### config.mk
export PLATFORM = asap7
export DESIGN_NAME = pipe_stage_skid
export DESIGN_NICKNAME = d
export VERILOG_FILES = /design/src/rtl/pipe_stage_skid_pkg.sv /design/src/rtl/pipe_entry_reg.sv /design/src/rtl/pipe_stage_skid.sv
export SDC_FILE = /design/constraint.sdc
export NUM_CORES = 1
export LEC_CHECK = 0
export ABC_AREA = 0
export BUFFER_PORTS_ARGS = -buffer_cell BUFx2_ASAP7_75t_R
export CORE_MARGIN = 1.2
export CORE_UTILIZATION = 50
export CORNER = BC
export DETAILED_ROUTE_END_ITERATION = 7
export HOLD_SLACK_MARGIN = 8.0
export PLACE_DENSITY = 0.74
export SYNTH_ARGS = -nofsm -noshare
export SYNTH_HDL_FRONTEND = slang
export SYNTH_SLANG_ARGS = --single-unit
### constraint.sdc
# times in ps, capacitances in fF
create_clock -name clk -period 590 [get_ports clk]
set_input_delay 0 -clock clk [delete_from_list [all_inputs] [get_ports clk]]
set_output_delay 0 -clock clk [all_outputs]
set_load 1 [all_outputs]
### src/rtl/pipe_stage_skid_pkg.sv
// Shared control encodings and reset-value defaults for the pipeline stage register.
package pipe_stage_skid_pkg;

  typedef enum logic [1:0] {
    CTRL_DEFAULT = 2'b00,
    CTRL_STALLED = 2'b01,
    CTRL_BUBBLE  = 2'b10,
    CTRL_RSVD    = 2'b11
  } ctrl_e;

  localparam logic [31:0] NOP_INSN   = 32'h0000_0013;
  localparam logic [63:0] INVALID_PC = 64'h0;

  // The reserved encoding behaves exactly like Bubble, so only the MSB matters.
  function automatic logic ctrl_is_bubble(input logic [1:0] ctrl);
    return ctrl[1];
  endfunction

  function automatic logic ctrl_is_stalled(input logic [1:0] ctrl);
    return ctrl == CTRL_STALLED;
  endfunction

endpackage

### src/rtl/pipe_entry_reg.sv
// One storage slot: valid bit plus PC/payload. Clearing reloads the NOP/invalid-PC
// values so an empty slot never holds stale data on its outputs.
module pipe_entry_reg
  import pipe_stage_skid_pkg::*;
#(
  parameter int                PC_W    = 64,
  parameter int                DATA_W  = 32,
  parameter logic [DATA_W-1:0] NOP_VAL = DATA_W'(NOP_INSN),
  parameter logic [PC_W-1:0]   INV_PC  = PC_W'(INVALID_PC)
) (
  input  logic              clk,
  input  logic              rst,
  input  logic              clr_i,
  input  logic              ld_i,
  input  logic [PC_W-1:0]   pc_i,
  input  logic [DATA_W-1:0] data_i,
  output logic              valid_o,
  output logic [PC_W-1:0]   pc_o,
  output logic [DATA_W-1:0] data_o
);

  logic              valid_d, valid_q;
  logic [PC_W-1:0]   pc_d, pc_q;
  logic [DATA_W-1:0] data_d, data_q;

  // Clear wins over load; otherwise hold.
  always_comb begin
    valid_d = valid_q;
    pc_d    = pc_q;
    data_d  = data_q;
    if (clr_i) begin
      valid_d = 1'b0;
      pc_d    = INV_PC;
      data_d  = NOP_VAL;
    end else if (ld_i) begin
      valid_d = 1'b1;
      pc_d    = pc_i;
      data_d  = data_i;
    end
  end

  // Slot register with synchronous reset to the empty values.
  always_ff @(posedge clk) begin
    if (rst) begin
      valid_q <= 1'b0;
      pc_q    <= INV_PC;
      data_q  <= NOP_VAL;
    end else begin
      valid_q <= valid_d;
      pc_q    <= pc_d;
      data_q  <= data_d;
    end
  end

  assign valid_o = valid_q;
  assign pc_o    = pc_q;
  assign data_o  = data_q;

endmodule

### src/rtl/pipe_stage_skid.sv
// Pipeline stage register with valid/ready handshake, 2-entry skid (head H, skid S),
// Default/Stalled/Bubble control and a saturating stall-cycle counter.
// in_ready_o is registered, so downstream ready never reaches upstream combinationally.
module pipe_stage_skid
  import pipe_stage_skid_pkg::*;
#(
  parameter int                PC_W    = 64,
  parameter int                DATA_W  = 32,
  parameter logic [DATA_W-1:0] NOP_VAL = DATA_W'(NOP_INSN),
  parameter logic [PC_W-1:0]   INV_PC  = PC_W'(INVALID_PC),
  parameter int                CNT_W   = 16
) (
  input  logic              clk,
  input  logic              rst,
  input  logic [1:0]        ctrl_signal_i,
  input  logic              in_valid_i,
  output logic              in_ready_o,
  input  logic [PC_W-1:0]   pc_i,
  input  logic [DATA_W-1:0] data_i,
  output logic              out_valid_o,
  input  logic              out_ready_i,
  output logic [PC_W-1:0]   pc_o,
  output logic [DATA_W-1:0] data_o,
  output logic [1:0]        count_o,
  output logic [CNT_W-1:0]  stall_cnt_o
);

  logic              h_valid, s_valid;
  logic [PC_W-1:0]   h_pc, s_pc, h_pc_in;
  logic [DATA_W-1:0] h_data, s_data, h_data_in;
  logic              h_ld, h_clr, h_from_s, s_ld, s_clr;
  logic              bubble, stalled, push, pop;
  logic              h_v_nxt, s_v_nxt;
  logic [1:0]        count_d, count_q;
  logic              in_ready_d, in_ready_q;
  logic [CNT_W-1:0]  stall_cnt_d, stall_cnt_q;

  assign bubble  = ctrl_is_bubble(ctrl_signal_i);
  assign stalled = ctrl_is_stalled(ctrl_signal_i);
  assign push    = in_valid_i & in_ready_q;
  assign pop     = h_valid & out_ready_i;

  // Slot steering: S always refills H first so H is the oldest entry.
  always_comb begin
    h_ld     = 1'b0;
    h_clr    = 1'b0;
    h_from_s = 1'b0;
    s_ld     = 1'b0;
    s_clr    = 1'b0;
    if (bubble) begin
      h_clr = 1'b1;
      s_clr = 1'b1;
    end else if (!stalled) begin
      unique case ({push, pop})
        2'b10: begin
          if (!h_valid)      h_ld = 1'b1;
          else if (!s_valid) s_ld = 1'b1;
        end
        2'b01: begin
          if (s_valid) begin
            h_ld     = 1'b1;
            h_from_s = 1'b1;
            s_clr    = 1'b1;
          end else begin
            h_clr = 1'b1;
          end
        end
        2'b11: begin
          h_ld = 1'b1;
          if (s_valid) begin
            h_from_s = 1'b1;
            s_ld     = 1'b1;
          end
        end
        default: ;
      endcase
    end
  end

  assign h_pc_in   = h_from_s ? s_pc : pc_i;
  assign h_data_in = h_from_s ? s_data : data_i;

  // Occupancy, ready and stall counter for the next cycle.
  always_comb begin
    h_v_nxt = h_clr ? 1'b0 : (h_ld ? 1'b1 : h_valid);
    s_v_nxt = s_clr ? 1'b0 : (s_ld ? 1'b1 : s_valid);
    count_d = {1'b0, h_v_nxt} + {1'b0, s_v_nxt};
    in_ready_d = !stalled && (count_d != 2'd2);
    stall_cnt_d = stall_cnt_q;
    if (stalled && (stall_cnt_q != {CNT_W{1'b1}}))
      stall_cnt_d = stall_cnt_q + CNT_W'(1);
  end

  // Control registers; reset leaves the stage empty and ready.
  always_ff @(posedge clk) begin
    if (rst) begin
      count_q     <= 2'd0;
      in_ready_q  <= 1'b1;
      stall_cnt_q <= '0;
    end else begin
      count_q     <= count_d;
      in_ready_q  <= in_ready_d;
      stall_cnt_q <= stall_cnt_d;
    end
  end

  pipe_entry_reg #(
    .PC_W(PC_W), .DATA_W(DATA_W), .NOP_VAL(NOP_VAL), .INV_PC(INV_PC)
  ) u_head (
    .clk(clk), .rst(rst), .clr_i(h_clr), .ld_i(h_ld),
    .pc_i(h_pc_in), .data_i(h_data_in),
    .valid_o(h_valid), .pc_o(h_pc), .data_o(h_data)
  );

  pipe_entry_reg #(
    .PC_W(PC_W), .DATA_W(DATA_W), .NOP_VAL(NOP_VAL), .INV_PC(INV_PC)
  ) u_skid (
    .clk(clk), .rst(rst), .clr_i(s_clr), .ld_i(s_ld),
    .pc_i(pc_i), .data_i(data_i),
    .valid_o(s_valid), .pc_o(s_pc), .data_o(s_data)
  );

  assign in_ready_o  = in_ready_q;
  assign out_valid_o = h_valid;
  assign pc_o        = h_pc;
  assign data_o      = h_data;
  assign count_o     = count_q;
  assign stall_cnt_o = stall_cnt_q;

endmodule

# Yosys cells after proc, flatten, opt, wreduce, memory -nomap -nowiden
# Cells that the tools add are included.
# Widths: inputs -> output; s select.
[totals]
word_cells = 50
register_bits = 213
out_inout_bits = 116
[classes]
muxes = 25
eq_ne = 6
n_bitwise = 2
add_sub_neg = 2
reduce_logical = 6
[ops]
columns = ["op", "n"]
rows = [
  ["$mux 64", 1],
  ["$mux 32", 1],
  ["$mux 1", 21],
  ["$add 16x1->16 const B", 1],
  ["$ne 16x16->1 const B", 1],
  ["$reduce_or 2->1", 3],
  ["$eq 2x1->1 const B", 2],
  ["$eq 2x2->1 const B", 2],
  ["$pmux 1 s3", 1],
  ["$add 1x1->2", 1],
  ["$and 1x1->1", 2],
  ["$logic_and 1x1->1", 2],
  ["$ne 2x2->1 const B", 1],
  ["$pmux 1 s2", 1],
  ["$logic_not 1->1", 1],
]

# Longest topological paths before layout
# Gate-level depths: netlist of the first run.
[depth]
depth_word = 10
ltp_mapped = 8
mapped_depth_nobuf = 5

# Cells and area by module
# From an unflattened synthesis of the first run, not the netlist that was laid out.
[hier_totals]
cells_unflattened = 1205
area_unflattened_um2 = 146.689
[by_module_without_submodules]
columns = ["mod", "cells_each", "area_per_inst_um2", "instances"]
rows = [
  ["pipe_entry_reg", 424, 55.841, 2],
  ["pipe_stage_skid", 357, 35.007, 1],
]

# Least setup slack after synthesis of the first run
# OpenSTA, ideal clock, no wires.
[synth_path]
kind = "register to register"
from = "reg u_skid.valid_q, in the netlist u_skid.valid_o"
to = "reg u_skid.data_q[25], in the netlist u_skid.data_o[25]"
path_stages_with_launch = 9
arrival_time_ps = 196.5
t_required_ps = 574.8
n_path_buf = 4
setup_time_ps = 15.2
slack_ps = 378.3
cell_sequence = "DFFHQNx1 -> BUFx3 -> XNOR2x2 -> OR5x1 -> BUFx3 -> BUFx3 -> BUFx3 -> NAND2x1 -> OA211x2"
[synth_between]
elab_chain_len = 5
[synth_rtl]
columns = ["item", "line_no", "source"]
rows = [
  ["from (decl)", "pipe_entry_reg.sv:22", "logic valid_d, valid_q;"],
  ["from (signal assigned)", "pipe_entry_reg.sv:49", "valid_q <= valid_d;"],
  ["$mux 1, on equally long branches", "pipe_stage_skid.sv:57, pipe_stage_skid.sv:60, pipe_stage_skid.sv:70", ""],
  ["$mux 1, on equally long branches", "pipe_stage_skid.sv:56, pipe_stage_skid.sv:54", ""],
  ["$pmux 1 s2 / $mux 1 (equally long branches)", "pipe_stage_skid.sv:54, pipe_stage_skid.sv:53", ""],
  ["$mux 1, on equally long branches", "pipe_stage_skid.sv:53, pipe_stage_skid.sv:50", ""],
  ["$mux 1 / $reduce_or 2->1 (equally long branches)", "-", ""],
  ["to (signal assigned)", "pipe_entry_reg.sv:51", "data_q <= data_d;"],
  ["to (decl)", "pipe_entry_reg.sv:24", "logic [DATA_W-1:0] data_d, data_q;"],
]
# Several ways; a longest one is shown, not always the timed one.
# A chain may end at the register's enable or synchronous reset.

# Worst setup path in the final report of the first run
[layout_path]
from = "reg u_skid.valid_q, in the netlist u_skid.valid_o"
to = "reg u_skid.pc_q[26], in the netlist u_skid.pc_o[26]"
[layout_between]
elab_chain_len = 5
[layout_rtl]
columns = ["item", "line_no", "source"]
rows = [
  ["$mux 1, on equally long branches", "pipe_stage_skid.sv:57, pipe_stage_skid.sv:60, pipe_stage_skid.sv:70", ""],
  ["$mux 1, on equally long branches", "pipe_stage_skid.sv:56, pipe_stage_skid.sv:54", ""],
  ["$pmux 1 s2 / $mux 1 (equally long branches)", "pipe_stage_skid.sv:54, pipe_stage_skid.sv:53", ""],
  ["$mux 1, on equally long branches", "pipe_stage_skid.sv:53, pipe_stage_skid.sv:50", ""],
  ["$mux 1 / $reduce_or 2->1 (equally long branches)", "-", ""],
  ["to (signal assigned)", "pipe_entry_reg.sv:50", "pc_q <= pc_d;"],
  ["to (decl)", "pipe_entry_reg.sv:23", "logic [PC_W-1:0] pc_d, pc_q;"],
]
# Several ways; a longest one is shown, not always the timed one.

==> metrics.cfg, run 1 <==
[critical_path]
cp.required_ps=650
criticalPathCategory=reg -> reg
end_kind=register
r2r_slack_ps=222
cp_max_fo=68
crit_path_start_kind=register
cp.arrival_ps=428

[clocking]
cts_buffer_depth=3
clk_pin_slew_ps=12
cts_tree=done
numCtsBuffers=25
clkSinkCount=213
htreeDepth=1
cts_root_buf=BUFx4
postCtsSetupBuffers=0
clock_latency_ps=71

[timing]
maxSlewHeadroom_pct=23.1
tightest_slew_ps=246
max_freq_mhz=2720
hold_ws_ps=11.4
period_share_pct=62.3
setup_viol=0
setup_ws_ps=222
period_minus_slack_ps=368
finalMaxSlewViolations=0
finalHoldViolations=0
fin_tns_setup_ps=0
rsz0062_at_grt=false
finClkSkew_ps=4.93

[grt]
overflow=0
grt_pass1_vias=10585
grt_max_degree=83
grt_util_all_layers_pct=9.93
grt_first_pass_wirelength_um=4960

[floorplanning]
coreArea_um2=274
io_pins=218
rows=61
fp.dieW_um=19.1
die_y_um=19.1
die-area_um2=365
initial_core_util_pct=50.9

[cells_and_area]
layout-drive-gt1-share_pct=62.5
stdcell_count=1967
insertedDiodeCount=0
layout_common_cells=BUFx2, DFFHQNx1, NAND2x1
final_core_util_pct=73.3
final_nets=1930
fillers=1197
final_area_um2=201
final_common_cell=BUFx2
synthToLayoutAreaGrowth_pct=44.1

[yosys]
yosysWarnings=1
syn_area_um2=139
ys_ff_latch=213
ys_seq_area_share_pct=44.6
synth_nets=1191
yosysUniqueCellTypes=27
synth.avg_cell_area_um2=0.128
synthCells=1089

[route]
drt_iter0_markers=244
drcViolationCount=0
num_vias=12818
dr_wl_m4_um=372
drtAntennaViolNets=0
m2Wirelength_um=1300
wl_m3_um=1910
routed_via_density=6.52
wl_um=3720
first_pass_iters=4
routedWlPerCell_um=1.89

[placement]
postPlaceCellArea_um2=153
gp_congestion=0.527
place_ws_ps=257
dp_hpwl_um=1840
place_inst=1350
portBuffers=217

[power_and_ir_drop]
p_leak_nw=138
finalPower_mw=1.15
powerDensity_mw_per_mm2=5740
peakVddDrop_uv=3640

[status]
outcome=completed

[job]
drv_cap=0

[hold_path]
hp-class=in -> reg

## flip-flops by register name, summed over array words and instances, names as in the netlist
register and count:
u_head.valid_o 1, count_o 2, u_skid.data_o 32, u_head.data_o 32, u_skid.pc_o 64, u_head.pc_o 64
u_skid.valid_o 1, in_ready_o 1, stall_cnt_o 16
## layout make-up
class                   instances  area [um^2]  area share, %
repair buffers                801         58.9           29.3
clock buffers                  43         6.02           3.00
multi-input cells             662         64.8           32.2
flip-flops and latches        213         62.1           30.9
inverters                     125         5.47           2.72
well taps                     122         3.56           1.77
clock inverters                 1       0.0729         0.0363
## what timing repair did
action | 4_1_cts | 5_1_grt
hold buffers | 282 | 290
endpoints found under the hold margin | 212 | 210
resized for setup | 0 | 0
## cells in the mapped netlist
library cell	n	area, um^2
BUFx4f	1	0.117
AO33x2	1	0.146
AO21x1	102	8.92
BUFx3	13	1.14
OA21x2	1	0.102
INVx1	125	5.47
OAI21x1	7	0.816
OA211x2	192	22.4
AND2x2	7	0.612
OR2x2	100	8.75
XNOR2x2	4	0.642
OR3x1	13	1.14
AND4x1	1	0.102
AO221x1	1	0.146
NAND2x1	199	17.4
AOI221x1	1	0.204
OR5x1	2	0.233
BUFx6f	5	0.729
NOR3x1	1	0.160
BUFx2	70	5.10
AOI21x1	5	0.583
AND3x1	10	0.875
OR4x1	7	0.714
AOI211x1	1	0.175
DFFHQNx1	213	62.1
NOR2x1	6	0.525
AO21x2	1	0.102
## critical path, cell delays in order (launching register included)
cell and delay (ps):
DFFHQNx1 59, XNOR2x2 32, OR5x2 116, BUFx3 64, NAND2x1 16, OA211x2 21, BUFx2 13
## kinds of logic after synthesis
kind of cell	after synthesis	share of synthesized area (%)
buffers and inverters	214	9.00
and+or+nand+nor	346	21.9
DFF	213	44.6
xor gates and xnor gates	4	0.460
AOI/OAI and AO/OA	312	24.1
## metal layers
layer,GRT usage (%),vias to the layer above,share of wire (%)
M1,-,5104,-
M2,23.2,6785,35
M3,19.6,774,51
M4,3.11,155,10
M5,2.67,0,3.8
M6,0,0,0
M7,0,-,0
## report_power, final
part / leakage (nW) / internal, mW / switching, mW / total (mW)
Clock: 4.98 / 0.246 / 0.200 / 0.446
Combinational: 98.2 / 0.0948 / 0.0562 / 0.151
Sequential: 34.8 / 0.554 / 0.00264 / 0.556
Total: 138 / 0.895 / 0.258 / 1.15
## worst paths after layout
kind	start	end	cells past startpoint
worst max register to register	u_skid.valid_o	u_skid.pc_o[26]	6
worst min register to register	stall_cnt_o[3]	stall_cnt_o[3]	2
worst min-delay path	pc_i[35]	u_skid.pc_o[35]	7
worst max-delay path	u_skid.valid_o	u_skid.pc_o[26]	6
Note: power is estimated with default switching activity, not from simulation.
==> inputs of run 2 (changes only) <==
==> constraint.sdc (replaced) <==
# times in ps, capacitances in fF
create_clock -name clk -period 340 [get_ports clk]
set_input_delay 0 -clock clk [delete_from_list [all_inputs] [get_ports clk]]
set_output_delay 0 -clock clk [all_outputs]
set_load 1 [all_outputs]
==> metrics.cfg, run 2 (synthesis gave the netlist of run 1 again) <==
[floorplanning]
rows=61  ; unchanged
die_y_um=19.1  ; unchanged
io_pins=218  ; unchanged
initial_core_util_pct=50.9  ; unchanged
fp.dieW_um=19.1  ; unchanged
die-area_um2=365  ; unchanged
coreArea_um2=274  ; unchanged

[grt]
grt_busiest_layer=M2
grt_util_m4_pct=3.26  ; +0.15 points
grtUsagem2_pct=22.5  ; -0.71 points
use_m3_pct=19.9  ; +0.34 points
grt_pass1_vias=10676  ; +0.86%
grt_util_all_layers_pct=9.93  ; about the same
overflow=0  ; unchanged
grt_max_degree=97  ; +17%
grt_first_pass_wirelength_um=4930  ; -0.57%

[clocking]
cts.repair.resized=0  ; unchanged
clkSinkCount=213  ; unchanged
clock_latency_ps=71  ; about the same
cts_buffer_depth=3  ; unchanged
hold_buffers=285  ; +1.1%
numCtsBuffers=25  ; unchanged
cts_tree=done
postCtsSetupBuffers=0  ; unchanged
cts_root_buf=BUFx4
htreeDepth=1  ; unchanged
clk_pin_slew_ps=12  ; about the same

[cells_and_area]
final_core_util_pct=73.2  ; -0.10 points
final_common_cell=BUFx2
final_nets=1919  ; -0.57%
fillers=1109  ; -7.4%
insertedDiodeCount=0  ; unchanged
synthToLayoutAreaGrowth_pct=43.9
layout_common_cells=BUFx2, DFFHQNx1, NAND2x1
final_area_um2=201  ; -0.14%
layout-drive-gt1-share_pct=62.3  ; -0.20 points

[route]
routedWlPerCell_um=1.88  ; -0.73%
wl_m3_um=1860  ; -2.7%
drtAntennaViolNets=0  ; unchanged
wl_um=3670  ; -1.2%
dr_wl_m4_um=378  ; +1.6%
routed_via_density=6.59  ; +1.1%
drt_iter0_markers=261  ; +7.0%
first_pass_iters=5  ; +1
drcViolationCount=0  ; unchanged
m2Wirelength_um=1260  ; -2.4%
num_vias=12888  ; +0.55%

[critical_path]
crit_chain=XNOR2x2, OR5x2, BUFx6f, NAND2x1, OA211x2, BUFx2
cp.arrival_ps=359  ; -69 ps
end_kind=register
r2r_slack_ps=43  ; -179 ps
criticalPathCategory=reg -> reg
crit_path_max_incr_delay_ps=59  ; -57 ps
reg2reg_depth=6  ; unchanged
cp.required_ps=402  ; -249 ps
timing.rr.start=u_skid.valid_o
timing.rr.end=u_skid.pc_o[8]
cp_top_family=simple AND/OR/NAND/NOR gates
cp_num_buf_inv=2  ; unchanged
crit_path_start_kind=register
slowest_stage=DFFHQNx1
cp_max_fo=59  ; -13%

[hold_path]
min_to=u_skid.pc_o[9]
holdPathStages=7  ; unchanged
hp-class=in -> reg
worstHoldStart=pc_i[9]

[timing]
rsz0062_at_grt=false
max_freq_mhz=3370  ; +24%
finalMaxSlewViolations=0  ; unchanged
maxSlewHeadroom_pct=51.2  ; +28 points
finClkSkew_ps=4.90  ; -0.0269 ps
finalHoldViolations=0  ; unchanged
period_share_pct=87.4  ; +25 points
tightest_slew_ps=156  ; -90.0 ps
setup_viol=0  ; unchanged
hold_ws_ps=10.6  ; -0.758 ps
fin_tns_setup_ps=0  ; unchanged
period_minus_slack_ps=297  ; -70.6 ps

[placement]
dp_hpwl_um=1890  ; +2.9%
portBuffers=217  ; unchanged
postPlaceCellArea_um2=154  ; +0.95%
gp_congestion=0.539  ; +2.3%

[status]
outcome=completed

[power_and_ir_drop]
p_leak_nw=139  ; +0.98%
peakVddDrop_uv=6490  ; +78%
powerDensity_mw_per_mm2=9910  ; +73%

[job]
drv_cap=0  ; unchanged

==> run 2: cell count changes in the layout (fill, tap and decap cells not counted), sizes merged <==
cell / delta
BUF: -9
INV: -1
==> run 2: worst register-to-register path: cells and delay by family, from the launching register on <==
kind	cells	stage delay [ps]
buffers and inverters	2	42
AO/OA/AOI/OAI	1	24
XOR/XNOR	1	32
flip-flops	1	59
AND/OR/NAND/NOR	2	132
==> run 2: worst max-delay path by stage <==
stage / endpoint / slack [ps] / cells past startpoint / from
after global routing: u_skid.pc_o[29] / 45 / 6 / u_skid.valid_o
after global placement: u_head.pc_o[23] / 91 / 6 / u_skid.valid_o
after CTS: u_skid.pc_o[18] / 77 / 6 / u_skid.valid_o
after floorplan: u_skid.data_o[25] / 128 / 8 / u_skid.valid_o
after detailed placement: u_skid.pc_o[17] / 86 / 5 / u_skid.valid_o
final: u_skid.pc_o[8] / 43 / 6 / u_skid.valid_o
==> run 2: area by class of cell <==
class	instances	area, um^2	area share [%]
Clock buffer	45	6.08	3.03
Inverter	125	5.47	2.73
Multi-Input combinational cell	662	64.8	32.3
Sequential cell	213	62.1	31.0
Tap cell	122	3.56	1.77
Timing Repair Buffer	790	58.6	29.2
==> run 2: report_power, final <==
part           switching (mW)  internal [mW]  leakage, nW  total, mW
Combinational          0.0963          0.160         99.6      0.256
Sequential            0.00448          0.961         34.8      0.966
Clock                   0.339          0.426         4.94      0.765
==> run 2: per-stage QoR <==
step / cells / total power, mW / setup WS [ps]
2_1_floorplan: 1089 / 1.09 / 128
3_3_place_gp: 1360 / 1.13 / 90.6
3_5_place_dp: 1360 / 1.13 / 86.1
4_1_cts: 1690 / 1.92 / 76.6
5_1_grt: 1957 / 2.03 / 44.7
6_report: 1957 / 1.99 / 43.0
==> run 2: layer usage <==
layer | share of wire [%] | vias to the layer above
M7 | 0 | -
M6 | 0 | 0
M5 | 4.6 | 0
M4 | 10 | 174
M3 | 51 | 878
M2 | 34 | 6753
M1 | - | 5083
